[config.mk]
export PLATFORM = ihp-sg13g2
export DESIGN_NAME = audio_sequencer_flat
export DESIGN_NICKNAME = d
export VERILOG_FILES = /design/src/rtl/audio_sequencer_pkg.sv /design/src/rtl/audio_sequencer_if.sv /design/src/rtl/audio_sequencer_prio_pick.sv /design/src/rtl/audio_sequencer.sv /design/src/flat_wrapper.sv
export SDC_FILE = /design/constraint.sdc
export NUM_CORES = 1
export LEC_CHECK = 0
export ABC_CLOCK_PERIOD_IN_PS = 4350
export CAP_MARGIN = 20
export CORE_UTILIZATION = 50
export CTS_CLUSTER_DIAMETER = 100
export CTS_CLUSTER_SIZE = 8
export DETAILED_ROUTE_END_ITERATION = 10
export DONT_BUFFER_PORTS = 1
export PLACE_DENSITY = 0.78
export SLEW_MARGIN = 20
export SYNTH_ARGS = -nofsm -noshare
export SYNTH_HDL_FRONTEND = slang
export SYNTH_SLANG_ARGS = --single-unit
[constraint.sdc]
create_clock -name clk_25MHZ -period 4.35 [get_ports clk_25MHZ]
set_input_delay 0.87 -clock clk_25MHZ [delete_from_list [all_inputs] [get_ports clk_25MHZ]]
set_output_delay 0.87 -clock clk_25MHZ [all_outputs]
set_load 0.01 [all_outputs]
[src/rtl/audio_sequencer_pkg.sv]
// Shared types and constants for the audio sequencer slice.
// Imported by the interface, the priority picker and the sequencer top.
package audio_sequencer_pkg;

  typedef enum logic [1:0] {
    CLIP_CHOMP = 2'd0,
    CLIP_INTRO = 2'd1,
    CLIP_DEATH = 2'd2
  } clip_t;

  typedef enum logic {
    SEQ_IDLE = 1'b0,
    SEQ_PLAY = 1'b1
  } seq_state_t;

  localparam logic [7:0] SAMPLE_SILENCE = 8'h80;

  localparam int DEF_NUM_CLIPS = 3;
  localparam int DEF_ADDR_W    = 16;
  localparam int DEF_CLIP_W    = 2;

  // A clip needs at least two samples and must fit inside the ROM address space.
  function automatic logic clip_len_ok(input int len, input int addr_w);
    return (len >= 2) && (longint'(len) <= (longint'(1) << addr_w));
  endfunction

endpackage

[src/rtl/audio_sequencer_if.sv]
// Request/ROM/PWM bundle of the audio sequencer; the slave modport is the sequencer.
// Defining AUDIO_VOLUME_EN adds the 4-bit volume input.
interface audio_sequencer_if #(
  parameter int NUM_CLIPS = 3,
  parameter int ADDR_W    = 16,
  parameter int CLIP_W    = 2
);

  logic                 sample_tick;
  logic [NUM_CLIPS-1:0] req;
  logic [NUM_CLIPS-1:0] loop;
  logic                 stop;
  logic [7:0]           rom_data;
`ifdef AUDIO_VOLUME_EN
  logic [3:0]           volume;
`endif
  logic [CLIP_W-1:0]    rom_sel;
  logic [ADDR_W-1:0]    rom_addr;
  logic [7:0]           sample_out;
  logic                 busy;
  logic [CLIP_W-1:0]    active_clip;
  logic                 done;

`ifdef AUDIO_VOLUME_EN
  modport master (
    output sample_tick, req, loop, stop, rom_data, volume,
    input  rom_sel, rom_addr, sample_out, busy, active_clip, done
  );
  modport slave (
    input  sample_tick, req, loop, stop, rom_data, volume,
    output rom_sel, rom_addr, sample_out, busy, active_clip, done
  );
`else
  modport master (
    output sample_tick, req, loop, stop, rom_data,
    input  rom_sel, rom_addr, sample_out, busy, active_clip, done
  );
  modport slave (
    input  sample_tick, req, loop, stop, rom_data,
    output rom_sel, rom_addr, sample_out, busy, active_clip, done
  );
`endif

endinterface

[src/rtl/audio_sequencer_prio_pick.sv]
// Highest-set-index encoder over the pending request vector.
// The top uses it both to choose a clip from IDLE and to decide on preemption.
module audio_prio_pick
  import audio_sequencer_pkg::*;
#(
  parameter int N = DEF_NUM_CLIPS,
  parameter int W = DEF_CLIP_W
) (
  input  logic [N-1:0] vec,
  output logic         valid,
  output logic [W-1:0] idx
);

  always_comb begin
    valid = 1'b0;
    idx   = '0;
    for (int i = 0; i < N; i++) begin
      if (vec[i]) begin
        valid = 1'b1;
        idx   = W'(i);
      end
    end
  end

endmodule

[src/rtl/audio_sequencer.sv]
// Clip sequencer: arbitrates play requests, walks the shared clip ROM on each
// sample strobe and hands samples to the pwm block. Optional macro: AUDIO_VOLUME_EN.
module audio_sequencer
  import audio_sequencer_pkg::*;
#(
  parameter int NUM_CLIPS           = DEF_NUM_CLIPS,
  parameter int ADDR_W              = DEF_ADDR_W,
  parameter int CLIP_W              = DEF_CLIP_W,
  parameter int CLIP_LEN[NUM_CLIPS] = '{5736, 12280, 33736}
) (
  input  logic             clk_25MHZ,
  input  logic             rst_n,
  audio_sequencer_if.slave bus
);

  for (genvar g = 0; g < NUM_CLIPS; g++) begin : g_len_check
    if (!clip_len_ok(CLIP_LEN[g], ADDR_W)) begin : g_bad_len
      $error("audio_sequencer: CLIP_LEN[%0d] must be within 2..2**ADDR_W", g);
    end
  end

  seq_state_t           state_q, state_d;
  logic [NUM_CLIPS-1:0] pending_q, pending_d;
  logic                 primed_q, primed_d;
  logic                 tick_hold_q, tick_hold_d;
  logic [CLIP_W-1:0]    rom_sel_q, rom_sel_d;
  logic [ADDR_W-1:0]    rom_addr_q, rom_addr_d;
  logic [CLIP_W-1:0]    active_clip_q, active_clip_d;
  logic [7:0]           sample_out_q, sample_out_d;
  logic                 done_q, done_d;

  logic [NUM_CLIPS-1:0] pend_eff;
  logic                 pick_valid;
  logic [CLIP_W-1:0]    pick_idx;
  logic [ADDR_W-1:0]    last_addr;
  logic                 loop_k;
  logic                 tick_eff;
  logic                 start;
  logic                 service;
  logic                 at_end;
  logic                 finish;
  logic                 start_taken;
  logic [7:0]           sample_val;

  assign pend_eff = pending_q | bus.req;
  assign tick_eff = bus.sample_tick | tick_hold_q;

  audio_prio_pick #(
    .N (NUM_CLIPS),
    .W (CLIP_W)
  ) u_pick (
    .vec   (pend_eff),
    .valid (pick_valid),
    .idx   (pick_idx)
  );

  always_comb begin
    last_addr = '0;
    loop_k    = 1'b0;
    for (int i = 0; i < NUM_CLIPS; i++) begin
      if (active_clip_q == CLIP_W'(i)) begin
        last_addr = ADDR_W'(CLIP_LEN[i] - 1);
        loop_k    = bus.loop[i];
      end
    end
  end

`ifdef AUDIO_VOLUME_EN
  logic signed [8:0] centered;
  logic signed [5:0] gain;

  // Scale around the silence midpoint; gain of 16 followed by >>>4 is an exact pass-through.
  always_comb begin
    centered   = $signed({1'b0, bus.rom_data}) - 9'sd128;
    gain       = $signed({2'b00, bus.volume}) + 6'sd1;
    sample_val = 8'((14'(centered) * 14'(gain)) >>> 4) + SAMPLE_SILENCE;
  end
`else
  assign sample_val = bus.rom_data;
`endif

  assign at_end  = (rom_addr_q == last_addr);
  assign start   = pick_valid && ((state_q == SEQ_IDLE) || (pick_idx >= active_clip_q));
  assign service = (state_q == SEQ_PLAY) && primed_q && tick_eff;
  assign finish  = service && at_end && !loop_k;

  // Precedence: stop, natural end of clip, start/preempt, then ordinary tick handling.
  always_comb begin
    state_d       = state_q;
    pending_d     = pend_eff;
    tick_hold_d   = tick_hold_q;
    rom_sel_d     = rom_sel_q;
    rom_addr_d    = rom_addr_q;
    active_clip_d = active_clip_q;
    sample_out_d  = sample_out_q;
    done_d        = 1'b0;
    start_taken   = 1'b0;

    if (bus.stop) begin
      state_d      = SEQ_IDLE;
      pending_d    = '0;
      tick_hold_d  = 1'b0;
      sample_out_d = SAMPLE_SILENCE;
    end else if (finish) begin
      sample_out_d = sample_val;
      done_d       = 1'b1;
      state_d      = SEQ_IDLE;
      tick_hold_d  = 1'b0;
    end else if (start) begin
      state_d       = SEQ_PLAY;
      rom_sel_d     = pick_idx;
      active_clip_d = pick_idx;
      rom_addr_d    = '0;
      pending_d     = pend_eff & ~(NUM_CLIPS'(1) << pick_idx);
      tick_hold_d   = tick_eff;
      start_taken   = 1'b1;
    end else if (state_q == SEQ_IDLE) begin
      tick_hold_d = 1'b0;
      if (bus.sample_tick) begin
        sample_out_d = SAMPLE_SILENCE;
      end
    end else if (service) begin
      sample_out_d = sample_val;
      tick_hold_d  = tick_hold_q & bus.sample_tick;
      rom_addr_d   = at_end ? '0 : rom_addr_q + 1'b1;
    end else if (tick_eff) begin
      tick_hold_d = 1'b1;
    end

    state_d  = state_d;
    primed_d = !start_taken && (rom_sel_d == rom_sel_q) && (rom_addr_d == rom_addr_q);
  end

  always_ff @(posedge clk_25MHZ or negedge rst_n) begin
    if (!rst_n) begin
      state_q       <= SEQ_IDLE;
      pending_q     <= '0;
      primed_q      <= 1'b0;
      tick_hold_q   <= 1'b0;
      rom_sel_q     <= '0;
      rom_addr_q    <= '0;
      active_clip_q <= '0;
      sample_out_q  <= SAMPLE_SILENCE;
      done_q        <= 1'b0;
    end else begin
      state_q       <= state_d;
      pending_q     <= pending_d;
      primed_q      <= primed_d;
      tick_hold_q   <= tick_hold_d;
      rom_sel_q     <= rom_sel_d;
      rom_addr_q    <= rom_addr_d;
      active_clip_q <= active_clip_d;
      sample_out_q  <= sample_out_d;
      done_q        <= done_d;
    end
  end

  assign bus.rom_sel     = rom_sel_q;
  assign bus.rom_addr    = rom_addr_q;
  assign bus.active_clip = active_clip_q;
  assign bus.sample_out  = sample_out_q;
  assign bus.done        = done_q;
  assign bus.busy        = (state_q == SEQ_PLAY);

endmodule
[src/flat_wrapper.sv]
// flat-port wrapper written by rule: the top's interface ports become plain ports
module audio_sequencer_flat import audio_sequencer_pkg::*;
#(
  parameter int NUM_CLIPS           = DEF_NUM_CLIPS,
  parameter int ADDR_W              = DEF_ADDR_W,
  parameter int CLIP_W              = DEF_CLIP_W,
  parameter int CLIP_LEN[NUM_CLIPS] = '{5736, 12280, 33736}
)
  (clk_25MHZ, rst_n, bus_sample_tick, bus_req, bus_loop, bus_stop, bus_rom_data, bus_rom_sel, bus_rom_addr, bus_sample_out, bus_busy, bus_active_clip, bus_done);
  audio_sequencer_if #(.NUM_CLIPS(NUM_CLIPS), .ADDR_W(ADDR_W), .CLIP_W(CLIP_W)) bus_i ();
  input  logic clk_25MHZ;
  input  logic rst_n;
  input wire logic [$bits(bus_i.sample_tick)-1:0] bus_sample_tick;
  input wire logic [$bits(bus_i.req)-1:0] bus_req;
  input wire logic [$bits(bus_i.loop)-1:0] bus_loop;
  input wire logic [$bits(bus_i.stop)-1:0] bus_stop;
  input wire logic [$bits(bus_i.rom_data)-1:0] bus_rom_data;
  output wire logic [$bits(bus_i.rom_sel)-1:0] bus_rom_sel;
  output wire logic [$bits(bus_i.rom_addr)-1:0] bus_rom_addr;
  output wire logic [$bits(bus_i.sample_out)-1:0] bus_sample_out;
  output wire logic [$bits(bus_i.busy)-1:0] bus_busy;
  output wire logic [$bits(bus_i.active_clip)-1:0] bus_active_clip;
  output wire logic [$bits(bus_i.done)-1:0] bus_done;
  assign bus_i.sample_tick = bus_sample_tick;
  assign bus_i.req = bus_req;
  assign bus_i.loop = bus_loop;
  assign bus_i.stop = bus_stop;
  assign bus_i.rom_data = bus_rom_data;
  assign bus_rom_sel = bus_i.rom_sel;
  assign bus_rom_addr = bus_i.rom_addr;
  assign bus_sample_out = bus_i.sample_out;
  assign bus_busy = bus_i.busy;
  assign bus_active_clip = bus_i.active_clip;
  assign bus_done = bus_i.done;
  audio_sequencer #(.NUM_CLIPS(NUM_CLIPS), .ADDR_W(ADDR_W), .CLIP_W(CLIP_W), .CLIP_LEN(CLIP_LEN)) u_core (.clk_25MHZ(clk_25MHZ), .rst_n(rst_n), .bus(bus_i));
endmodule
==> summary by stage, run 1 <==
Clock network
The buffer cell driving the clock tree root is sg13g2_buf_4. After clock tree synthesis, the flow added hold-fix buffers numbering 0. The total of cells resized after clock tree synthesis is 0. Counting along the longest clock path gives a buffer depth of 2. Counting the buffers created by CTS gives 9.

The number of clock sinks is 33. The post-CTS clock slew at the launch and capture registers of the worst setup and hold paths is 0.04 ns. After clock tree synthesis, the setup repair step added 0 buffers. The CTS tree is built. The source-to-sink clock delay at the later pin of the worst-skew pair is 0.22 ns. CTS built an H-tree with a depth of 3.

Logic synthesis
The total of flip-flops plus latches after synthesis is 33. The mean cell area of the mapped netlist is 14.9 um^2. After synthesis, the largest family of logic cells by area is simple AND/OR/NAND/NOR gates.

The number of instances in the synthesized netlist is 252. The synthesized netlist occupies a cell area of 3740 um^2. The number of nets in the synthesized netlist is 270.

The simple-gate area share of the yosys netlist is 0.267. The compound-cell area share of the yosys netlist is 0.194. The portion of synthesized area spent on multiplexers is 0.0145. The sequential area share after synthesis is 0.432. The number of warnings reported in the yosys synthesis log is 1.

The post-synthesis share of cell area spent on xor and xnor gates is 0. The flip-flop cell with the highest count after synthesis is sg13g2_dfrbpq_1. The number of different library cells in the post-synthesis netlist is 33.

STA
The clock period minus worst slack is 1.90 ns. The total count of hold-check failures in the final report is 0. The slew at the pin with the worst max-slew slack is 0.318 ns. The number of slew-limit violations in the final report is 0. The share of the clock period used by the worst path is 0.437. The achievable clock frequency is 526 MHz.

The worst slew slack as a fraction of its limit is 0.873. The max-fanout violation count is 0. The clock tree skew after final layout is 0.00446 ns.

Setup violations remaining at the end of the flow were counted as 0. Setup repair after global routing left no endpoint under its margin. For the final routed database, the setup TNS stands at 0 ns.

Pwr
The worst-case IR drop observed on VDD is 1.42 mV. Dividing total power by cell area gives a power density of 175 nW/um^2. Of the total power, registers draw 0.661. The total net switching power is 0.131 mW.

The clock power share is 0.236. The total leakage power is 222 nW. The share of total power dissipated in combinational logic is 0.104. Internal power comes to 0.530 mW. Of the total power, the share spent switching nets is 0.198.

Routing
The routed wire length is 7.27 mm. For this block, wires on Metal2 add up to 3.80 mm. After detailed routing, the Metal4 layer carries 286 um of wire.

The first-pass detailed-route iteration total is 4. The post-detailed-route via-to-cell ratio is 6.95. Dividing the detail-routed wire length by the instance count gives 27.5 um. The total via count after detailed routing is 1,834.

The count of nets left with antenna violations once routing finished came out at 0. The wire length on Metal3 is 3.16 mm. The highest routing layer actually used is Metal5. The first routing iteration left 209 violations. The DRC violation count after routing is 0.

Cells and area
The number of antenna cells inserted is 0. Of the cells placed in the final design, the portion with a size suffix greater than 1 is 0.0795. The non-filler instance count after layout is 264. Compared with the post-synthesis result, the final layout area differs by 1.11%.

The net count of the finished layout is 277. Fill cells in the final layout number 425.

Worst setup path
The endpoint of the most critical register-to-register path is u_core.bus.rom_addr[10]. The biggest cell delay along the critical path is 0.24 ns. The slowest cell on the critical path is sg13g2_nor4_1. The setup check on the worst reg-to-reg path leaves a slack of 2.59 ns. Grouping stages by cell kind, the critical path spends the most delay in simple AND/OR/NAND/NOR gates. The startpoint identified for the worst register-to-register timing path is u_core.bus.rom_sel[0]. The maximum fanout along the worst path is 8. The critical path goes through nor4_1 -> nand2_1 -> a21oi_1 -> or2_1 -> a21oi_2 -> buf_1 -> nor3_1 -> a21o_1.

STA puts the critical path data required time at 4.46 ns. The count of buffer and inverter cells on the critical path is 1. The worst setup path is of the primary input to flip-flop kind. Counting cells, the worst reg-to-reg path comes to 9. The worst setup path is captured at a flip-flop.

STA classifies the critical path startpoint as a primary input. The data arrival time of the critical path is 2.01 ns.

Floorplanning
The vertical extent of the die is 122 um. The floorplan step defined a die boundary enclosing 14,800 um^2. The tap cell instance count is 0.

The floorplan core area is 7150 um^2. The effective utilization at floorplan is 0.524. Row generation in the floorplan step produced 22 rows. The number of top-level pins is 48. The horizontal extent of the die is 122 um.

GRT
The initial antenna violation count is 0. The number of global-route vias before repair is 1,757. The first global-routing pass estimated 11.5 mm of wire. The overall overflow remaining after global route is 0.

Entering global routing, the biggest net connects 37 pins. The aggregate global-route resource usage is 0.0716.

Hold path
The tightest min-delay check is of the flip-flop to flip-flop type. Along the worst hold path, the cell count comes to 1. The worst hold endpoint is u_core.bus.sample_out[7]. In this run the most critical hold path is launched from u_core.bus.sample_out[7].

Placement
The number of port buffers is 0. The count of placed standard cells including taps is 248. Detailed placement finished with a half-perimeter wire length of 5.36 mm. The final weighted congestion in routability-driven placement is 0.477.

Run status
The run finished with clean final reports.

Flow run
The count of maximum capacitance violations is 0.
==> worst max path at each step <==
stage	startpoint	to	slack, ns	cells past startpoint
detailed placement	bus_req[2]	u_core.bus.sample_out[5]	2.21	8
global route	bus_req[2]	u_core.bus.sample_out[5]	2.32	8
CTS	bus_req[2]	u_core.bus.sample_out[5]	2.44	8
finish	bus_req[2]	u_core.bus.sample_out[5]	2.45	8
global placement	bus_req[2]	u_core.bus.sample_out[7]	2.23	8
floorplan	bus_req[2]	u_core.bus.sample_out[0]	2.43	9
==> final cells by class <==
class	instances	area, um^2	area share
clock buffer	9	131	0.0345
timing repair buffer	11	79.8	0.0211
inverter	25	140	0.0369
multi-input combinational	179	1780	0.471
sequential	33	1620	0.427
clock inverter	7	38.1	0.0101
==> state kept, by name, indices dropped and copies added (netlist names) <==
register,count
u_core.bus.active_clip,1
u_core.bus.sample_out,8
u_core.bus.busy,1
u_core.tick_hold_q,1
u_core.pending_q,3
u_core.bus.done,1
u_core.primed_q,1
u_core.bus.rom_addr,16
u_core.bus.rom_sel,1
==> stage by stage <==
step	cell area (um^2)	util	hold slack (ns)	power, mW	setup slack (ns)
finish	3790	0.530	0.311	0.661	2.45
CTS	3790	0.530	0.313	0.666	2.44
floorplan	3740	-	0.291	0.505	2.43
detailed placement	3620	0.506	0.302	0.509	2.21
global route	3790	0.530	0.321	0.690	2.32
global placement	3620	0.506	0.301	0.508	2.23
==> worst reg2reg max path, stage delays in order (launching register included) <==
cell and delay (ns):
sg13g2_dfrbpq_1 0.25, sg13g2_buf_1 0.18, sg13g2_nand2b_1 0.11, sg13g2_o21ai_1 0.09, sg13g2_a22oi_1 0.14, sg13g2_nor4_2 0.30, sg13g2_and2_1 0.23, sg13g2_buf_1 0.19
sg13g2_o21ai_1 0.09, sg13g2_o21ai_1 0.05
==> cell families after synthesis <==
group | after synthesis
buffers and inverters | 40
multiplexers | 3
AO/OA/AOI/OAI | 71
flip-flops | 33
AND/OR/NAND/NOR | 105
==> power by group through the flow <==
| stage | clock network, mW | logic, mW | registers, mW |
|---|---|---|---|
| after floorplan | 0 | 0.0667 | 0.438 |
| after global placement | 0 | 0.0663 | 0.442 |
| after detailed placement | 0 | 0.0671 | 0.442 |
| after CTS | 0.161 | 0.0681 | 0.437 |
| after global routing | 0.175 | 0.0762 | 0.438 |
| final | 0.156 | 0.0685 | 0.437 |
==> routing by layer <==
metal,track usage,vias up
Metal1,-,923
Metal2,0.188,855
Metal3,0.107,53
Metal4,0.000322,3
Metal5,0,-
==> cell usage in the layout (no fill, tap or decap) <==
cell,netlist,final
sg13g2_a21o_1,12,12
sg13g2_a21oi_1,19,19
sg13g2_a21oi_2,2,2
sg13g2_a221oi_1,2,2
sg13g2_a22oi_1,9,9
sg13g2_and2_1,6,6
sg13g2_and3_1,1,1
sg13g2_and4_1,2,2
sg13g2_buf_1,8,11
sg13g2_buf_4,1,9
sg13g2_dfrbpq_1,33,33
sg13g2_inv_1,23,30
sg13g2_inv_2,2,2
sg13g2_mux2_1,3,3
sg13g2_nand2_1,17,17
sg13g2_nand2b_1,3,3
sg13g2_nand2b_2,2,2
sg13g2_nand3_1,6,6
sg13g2_nand3b_1,2,2
sg13g2_nand4_1,3,3
sg13g2_nor2_1,17,17
sg13g2_nor2_2,3,3
sg13g2_nor2b_1,3,3
sg13g2_nor3_1,16,16
sg13g2_nor4_1,6,6
sg13g2_nor4_2,3,3
sg13g2_o21ai_1,27,27
sg13g2_or2_1,11,11
sg13g2_or3_1,2,2
sg13g2_or4_1,2,2
==> cells in the mapped netlist (3+ instances only) <==
cell,count,share of area
sg13g2_nand2b_1,3,0.0073
sg13g2_buf_1,8,0.016
sg13g2_nor4_1,6,0.017
sg13g2_nor4_2,3,0.017
sg13g2_inv_1,23,0.033
sg13g2_a21o_1,12,0.041
sg13g2_nor2_2,3,0.0087
sg13g2_nor3_1,16,0.039
sg13g2_a21oi_1,19,0.046
sg13g2_nand2_1,17,0.033
sg13g2_mux2_1,3,0.015
sg13g2_nor2b_1,3,0.0073
sg13g2_nand4_1,3,0.0087
sg13g2_buf_8,3,0.019
sg13g2_and2_1,6,0.015
sg13g2_o21ai_1,27,0.065
sg13g2_dfrbpq_1,33,0.43
sg13g2_nor2_1,17,0.033
sg13g2_or2_1,11,0.027
sg13g2_a22oi_1,9,0.026
sg13g2_nand3_1,6,0.015
Note: power is estimated with default switching activity, not from simulation.
==> run 2: changes to the inputs <==
--- a/config.mk
+++ b/config.mk
@@ -5,14 +5,15 @@
 export SDC_FILE = /design/constraint.sdc
 export NUM_CORES = 1
 export LEC_CHECK = 0
-export ABC_CLOCK_PERIOD_IN_PS = 4350
+export ABC_AREA = 1
+export ABC_CLOCK_PERIOD_IN_PS = 1600
 export CAP_MARGIN = 20
 export CORE_UTILIZATION = 50
 export CTS_CLUSTER_DIAMETER = 100
 export CTS_CLUSTER_SIZE = 8
 export DETAILED_ROUTE_END_ITERATION = 10
 export DONT_BUFFER_PORTS = 1
-export PLACE_DENSITY = 0.78
+export PLACE_DENSITY = 0.81
 export SLEW_MARGIN = 20
 export SYNTH_ARGS = -nofsm -noshare
 export SYNTH_HDL_FRONTEND = slang
==> constraint.sdc (replaced) <==
create_clock -name clk_25MHZ -period 1.6 [get_ports clk_25MHZ]
set_input_delay 0.32 -clock clk_25MHZ [delete_from_list [all_inputs] [get_ports clk_25MHZ]]
set_output_delay 0.32 -clock clk_25MHZ [all_outputs]
set_load 0.01 [all_outputs]
==> summary by stage, run 2 <==
Run status
The flow ran to the end, and the final reports show no timing, DRC or antenna violations.

Cells and area
The non-filler instance count after layout is 281. For this run, the share of the core covered by cells in the final layout is 0.578. The synthesis-to-layout area growth is 11.3%. The library cells used most frequently in the layout, excluding fill and tap cells, are sg13g2_inv_1 (47), sg13g2_nand2_1 (35), sg13g2_buf_1 (31), sg13g2_dfrbpq_1 (31). The flip-flop count of the largest register after layout is 16.

The number of antenna cells inserted is 0. The layout has 362 filler cells. After routing the design area is 3720 um^2. In the final design database the tool counted 294 nets. Leaving out fill and tap cells, the most frequent cell in the layout is sg13g2_inv_1. Of the cells placed in the final design, the portion with a size suffix greater than 1 is 0.0925.

GRT
The aggregate global-route resource usage is 0.0730. The number of global-route vias before repair is 1,736. The largest net degree at the start of global routing is 34. The overall overflow remaining after global route is 0. The global-route wire length before repair is 10.9 mm. The initial antenna violation count is 0.

Placement
The final weighted congestion in routability-driven placement is 0.485. The post-placement cell area is 3510 um^2. The placed wire-length estimate after detailed placement is 5.26 mm. After detailed placement, the design holds a cell count of 264. Buffers placed on the I/O ports in this run total 0.

Worst setup path
The worst setup path is launched from a flip-flop. The startpoint of the worst setup timing path is u_core.bus.rom_sel[0]. The classification of the worst setup path is flip-flop to flip-flop. At the worst endpoint, the required time is 1.71 ns. The worst register-to-register path begins at u_core.bus.rom_sel[0]. At the worst endpoint, the arrival time is 1.60 ns. STA classifies the critical path endpoint as a flip-flop. In this run the worst path has a maximum fanout of 8.

Logic synthesis
Counting every instance in the synthesized netlist gives 238. Each instance of the synthesized netlist takes up on average 14.1 um^2. The number of warnings reported in the yosys synthesis log is 1. The number of different library cells in the post-synthesis netlist is 25. By area the synthesized netlist is led by sg13g2_dfrbpq_1 (48%), sg13g2_nand2_1 (8.0%), sg13g2_nand3_1 (7.3%), sg13g2_o21ai_1 (7.3%), sg13g2_inv_1 (6.5%).

Among all flip-flop cells after synthesis, the most frequent one is sg13g2_dfrbpq_1. The library cell with the highest instance count after synthesis is sg13g2_inv_1. Counting instances in the post-synthesis netlist gives the leading cell types as sg13g2_inv_1 (40), sg13g2_nand2_1 (37), sg13g2_dfrbpq_1 (33). In this run, synthesis produced a sequential element count of 33. The post-synthesis instance area is 3340 um^2. The sequential area share after synthesis is 0.484.

The synthesized net count is 256. Summed over all instances, the cell type with the most area after synthesis is sg13g2_dfrbpq_1. The share of synthesized area in the top cell type comes to 0.484.

Floorplanning
The number of core rows is 21. The tap cell instance count is 0. The effective utilization at floorplan is 0.519. The die is 117 um tall.

In this run the standard cell core region covers 6440 um^2. The horizontal extent of the die is 117 um. The die covers 13,600 um^2. The number of top-level pins is 48.

Routing
The detailed-routing wirelength on Metal2 is 3.70 mm. After detailed routing, the average wire length per cell comes to 25.1 um. The post-detailed-route via-to-cell ratio is 6.36. The first TritonRoute pass finished after 4 iterations. The initial DRC count is 152. The final layout contains routed wiring with a total length of 7.05 mm. The DRC violation count after routing is 0. The number of nets with antenna violations after detailed routing is 0. The wire length on Metal3 is 3.01 mm. The total via count after detailed routing is 1,788. In the detailed route, the total length drawn on Metal4 is 334 um.

STA
For the pin with the worst max-slew slack, the measured transition is 0.284 ns. The final setup violation count is 0. Adding up every negative setup slack in the final design gives 0 ns.

The max-fanout violation count is 0. The total count of hold-check failures in the final report is 0. The worst pin sits at a relative slew slack of 0.887.

The number of slew-limit violations in the final report is 0. Clock skew on the completed layout was measured at 0.00755 ns. The clock period minus worst slack is 1.48 ns. The achievable clock frequency is 674 MHz.

The share of the clock period used by the worst path is 0.927.

Flow run
Max-cap violations in this run came to 0.

Pwr
The total power divided by cell area is 492 nW/um^2. Summed over all cells, the static leakage comes to 183 nW. The highest ir drop seen on vdd is 4.69 mV.

Clock network
For the worst-skew pair, the clock arrives at the later sink with an insertion delay of 0.23 ns. No sink is reached through more buffers than the 2 on the longest clock path. In this run, post-CTS hold repair placed 0 buffers. The buffer cell driving the clock tree root is sg13g2_buf_4. The post-CTS clock slew at the launch and capture registers of the worst setup and hold paths is 0.04 ns. The number of clock sinks is 33. The TritonCTS buffer count is 9. The CTS tree is built. The depth of the CTS H-tree is 3.

Hold path
The origin of the worst min-delay path is bus_stop. The path class of the tightest hold or removal check is primary input to flip-flop.
run 2: changes by cell type after synthesis, sizes merged, moves of 8 or more:
cell,previous run,this run
a21o,12,3
inv,25,41
a21oi,21,11
nor3,16,6
buf,15,7
nand3,6,27
nand2,17,39
or2,11,0
nor4,9,1
run 2: timing repair:
action / 4_1_cts / 5_1_grt
setup buffers: 0 / 1
resized for setup: 0 / 8
setup endpoints to repair: 0 / 18
run 2: layout make-up:
cell class | instances | area, um^2 | area share
Clock buffer | 9 | 131 | 0.0351
Clock inverter | 7 | 38.1 | 0.0102
Inverter | 41 | 225 | 0.0604
Multi-Input combinational cell | 157 | 1460 | 0.391
Sequential cell | 33 | 1620 | 0.435
Timing Repair Buffer | 34 | 252 | 0.0677
run 2: kinds of logic after synthesis:
logic type      Yosys count  share of synthesized area
flops                    33                      0.484
buf+inv                  48                     0.0885
compound gates           52                      0.152
xor+xnor                  3                     0.0130
simple gates            102                      0.263
run 2: metal layers:
| metal | part of all wire | track usage | vias up |
|---|---|---|---|
| Metal5 | 0 | 0 | - |
| Metal4 | 0.047 | 0.000698 | 0 |
| Metal3 | 0.43 | 0.108 | 59 |
| Metal2 | 0.53 | 0.195 | 831 |
| Metal1 | - | - | 898 |
run 2: critical path: stages, from the launching register on:
cell and delay, ns:
sg13g2_dfrbpq_2 0.23, sg13g2_inv_1 0.04, sg13g2_nand2_1 0.09, sg13g2_xnor2_1 0.11, sg13g2_nand2_1 0.08, sg13g2_nor4_2 0.17
sg13g2_nand3_1 0.10, sg13g2_inv_1 0.07, sg13g2_buf_2 0.10, sg13g2_nand2_1 0.08, sg13g2_o21ai_1 0.15, sg13g2_buf_1 0.10
sg13g2_a21o_1 0.06
run 2: power by group:
group	total (mW)	switching, mW	internal (mW)
registers	1.22	0.0353	1.18
clock network	0.430	0.211	0.219
logic	0.186	0.121	0.0648
total	1.83	0.367	1.47
run 2: worst paths after layout:
check	slack (ns)	cells after the start	endpoint
setup / recovery	0.12	12	u_core.bus.rom_addr[7]
hold / removal	0.15	1	u_core.pending_q[2]
setup reg to reg	0.12	12	u_core.bus.rom_addr[7]
max in group asynchronous	1.37	0	u_core.bus.rom_addr[12]
min in group asynchronous	0.19	0	u_core.bus.rom_addr[2]
hold reg to reg	0.32	2	u_core.pending_q[0]
run 2: metrics by stage:
step           power [mW]  worst slack, ns  hold slack, ns
6_report             1.83            0.117           0.151
5_1_grt              1.91         -0.00716           0.129
4_1_cts              1.84           0.0282           0.142
3_5_place_dp         1.41           0.0527           0.299
3_3_place_gp         1.40           0.0818           0.292
2_1_floorplan        1.35           0.0143           0.287
==> run 3: changes to the inputs <==
--- a/config.mk
+++ b/config.mk
@@ -17,4 +17,5 @@
 export SLEW_MARGIN = 20
 export SYNTH_ARGS = -nofsm -noshare
 export SYNTH_HDL_FRONTEND = slang
+export SYNTH_HIERARCHICAL = 1
 export SYNTH_SLANG_ARGS = --single-unit
==> summary by stage, run 3 <==
Cells and area
The most common cell after layout, fill and taps aside is sg13g2_inv_1. The area of all placed cells without fillers is 4390 um^2. The number of antenna diodes in the final layout is 0. From synthesis to final layout, the design area changed by 12.0%. At the end of the flow, the number of nets in the layout was 362. The finished layout holds 347 standard cells, fillers aside. In the layout the commonest cells are sg13g2_inv_1 (53), sg13g2_nand2_1 (51), sg13g2_nor2_1 (38). The final-layout fill cell count is 447.

The register with the most flip-flops in the layout has 16 of them. The proportion of layout cells with a drive suffix above 1 is 0.127.

Worst setup path
The maximum fanout along the worst path is 8. The slack of the worst reg-to-reg path is 0.07 ns. The critical path is of the flip-flop to flip-flop type. STA puts the critical path data required time at 1.69 ns. The worst register-to-register path begins at u_core/bus.active_clip[1]. The depth of the worst register-to-register path is 13.

The startpoint kind of the worst setup timing path is a flip-flop. In this run the critical register-to-register path is captured at u_core/bus.sample_out[3]. At the worst endpoint, the arrival time is 1.62 ns. The worst setup path is captured at a flip-flop.

Logic synthesis
Of the post-synthesis cell area, the dominant cell type holds 0.438. The sequential area share after synthesis is 0.438. In the post-synthesis netlist, the biggest area contributors are sg13g2_dfrbpq_1 (44%), sg13g2_nand2_1 (11%), sg13g2_nor2_1 (7.8%), sg13g2_inv_1 (7.1%), sg13g2_nand3_1 (5.1%). The synthesized net count is 323. During synthesis, Yosys emitted a total of 5 warnings.

By count the netlist is led by sg13g2_nand2_1 (57), sg13g2_inv_1 (51), sg13g2_nor2_1 (42). The number of different library cells in the post-synthesis netlist is 24. The total of flip-flops plus latches after synthesis is 35. After synthesis the cells add up to 3920 um^2. Yosys instantiated no cell more often than sg13g2_nand2_1. The flip-flop cell with the highest count after synthesis is sg13g2_dfrbpq_1. The number of instances in the synthesized netlist is 305. The dominant cell type by area after synthesis is sg13g2_dfrbpq_1. The mean cell area of the mapped netlist is 12.8 um^2.

Floorplanning
48 I/O pins were placed. After floorplanning, the core was sized to cover 7640 um^2. The number of core rows is 23.

The effective utilization at floorplan is 0.513. The total die area is 15,200 um^2. The floorplan step set the die height to 123 um.

The tap cell instance count is 0. The horizontal extent of the die is 123 um.

Clock network
The depth of the CTS H-tree is 3. TritonCTS built the clock tree. The source-to-sink clock delay at the later pin of the worst-skew pair is 0.22 ns. The root buffer cell chosen for the clock tree is sg13g2_buf_4.

Counting every sink on the clock net gives 35. Clock-pin slew was measured on the worst setup and hold paths at 0.04 ns. The number of buffers inserted by hold repair at cts is 0.

TritonCTS created 9 clock buffers. The maximum buffer depth of the clock tree is 2.

STA
The clock period minus worst slack is 1.53 ns. Setup repair after global routing could not meet its margin everywhere. The achievable clock frequency is 654 MHz.

The max-fanout violation count was 0. In the finished design, the share of the clock period the worst path needs comes to 0.955. The clock tree skew after final layout is 0.00623 ns. The smallest setup slack after layout is 0.0718 ns. The total count of hold-check failures in the final report was 0. The number of slew-limit violations in the final report came to 0. For the pin with the worst max-slew slack, the measured transition is 0.297 ns.

The worst slew slack as a fraction of its limit is 0.882. On the final layout, the worst hold slack is 0.153 ns. The final setup violation count is 0.

Placement
The placed wire-length estimate after detailed placement is 6.31 mm. After detailed placement, the design holds a cell count of 329. The number of port buffers is 0.

The congestion estimate from routability-driven global placement came to 0.484. At the placement stage, the worst setup path has a slack of -0.0785 ns. The post-placement cell area is 4100 um^2.

GRT
The number of global-route vias before repair was 2,073. The aggregate global-route resource usage is 0.0747. The initial antenna violation count is 0.

Global routing finished with a remaining overflow of 0. The largest net degree at the start of global routing is 36. The global-route wire length before repair is 12.9 mm.

Routing
The detailed router finished its first iteration with 182 violations. Wires add up to 8.04 mm. The final route contains 2,129 vias. The DRC violation count after routing is 0. The detailed-routing wirelength on Metal2 is 4.06 mm. The first detailed-routing pass ran for 4 iterations. The post-detailed-route via-to-cell ratio is 6.14. After detailed routing, the average wire length per cell comes to 23.2 um. The number of nets with antenna violations after detailed routing is 0. Wire segments on Metal3 add up to 3.63 mm in the final route.

The Metal4 wire length is 357 um.

Flow run
The count of maximum capacitance violations is 0.

Hold path
The worst hold path begins at bus_stop. The worst hold endpoint is u_core/pending_q[2]. Counting instances, the worst hold path has a depth of 1.

In this run the worst hold path is classified as primary input to flip-flop.

Pwr
The highest ir drop seen on vdd is 3.54 mV. The analysis attributes to cell leakage a power of 218 nW. For this design the ratio of total power to cell area is 473 nW/um^2.

Run status
The flow ran to the end, and the final reports show no timing, DRC or antenna violations.
run 3: cell count changes after synthesis, sizes merged, moves of 6 or more:
cell / delta
nor2: +30
nand2: +20
a21oi: +9
inv: +11
nor2b: +6
run 3: routing by layer:
layer,global-route usage,part of all wire
Metal5,0,0
Metal4,0,0.044
Metal3,0.117,0.45
Metal2,0.191,0.50
run 3: kinds of logic after synthesis:
group | after synthesis | share of synthesized area
AOI/OAI and AO/OA | 52 | 0.131
xor gates and xnor gates | 6 | 0.0222
buffers and inverters | 58 | 0.0876
DFF | 35 | 0.438
and+or+nand+nor | 154 | 0.322
run 3: timing repair:
| action | 4_1_cts | 5_1_grt |
|---|---|---|
| pin swaps | 0 | 3 |
| gates cloned | 0 | 0 |
| setup buffers | 0 | 4 |
| setup endpoints to repair | 7 | 21 |
| resized for setup | 3 | 23 |
run 3: critical path, stage by stage (launching register included):
cell             delay [ns]
sg13g2_dfrbpq_2        0.21
sg13g2_buf_8           0.09
sg13g2_xor2_1          0.14
sg13g2_nand2_1         0.08
sg13g2_o21ai_1         0.08
sg13g2_nand2_1         0.13
sg13g2_nor2_2          0.08
sg13g2_nand2_2         0.09
sg13g2_nand2_2         0.05
sg13g2_nor2_2          0.04
sg13g2_a21oi_2         0.14
sg13g2_buf_8           0.13
sg13g2_nand3_1         0.08
sg13g2_o21ai_1         0.06
run 3: worst max path at each step:
| stage | cells after the start | to | slack [ns] | startpoint |
|---|---|---|---|---|
| after CTS | 13 | u_core/bus.sample_out[3] | 0.01 | u_core/bus.active_clip[1] |
| after detailed placement | 16 | u_core/primed_q | -0.08 | bus_req[2] |
| after global routing | 13 | u_core/bus.sample_out[7] | -0.08 | u_core/bus.active_clip[1] |
| after floorplan | 10 | u_core/bus.rom_addr[15] | 0.02 | bus_sample_tick |
| after global placement | 14 | u_core/bus.sample_out[6] | 0.003 | u_core/bus.active_clip[1] |
| final | 13 | u_core/bus.sample_out[3] | 0.07 | u_core/bus.active_clip[1] |
run 3: per-stage QoR:
step / total power, mW / TNS, ns / util
6_report: 2.07 / 0 / 0.574
5_1_grt: 2.17 / -0.432 / 0.574
4_1_cts: 2.05 / 0 / 0.558
3_5_place_dp: 1.63 / -0.182 / 0.536
3_3_place_gp: 1.62 / 0 / 0.536
2_1_floorplan: 1.54 / 0 / -
run 3: power by group:
part | switching, mW | internal, mW
sequential | 0.0471 | 1.28
combinational | 0.192 | 0.127
clock | 0.209 | 0.215
total | 0.448 | 1.62
run 3: area by class of cell:
type                    count  area, um^2  share of cell area
clock inverters             5        27.2             0.00621
multi-input cells         212        1910               0.436
repair buffers             34         307              0.0699
clock buffers               9         131              0.0298
flip-flops and latches     35        1720               0.392
inverters                  52         290              0.0662
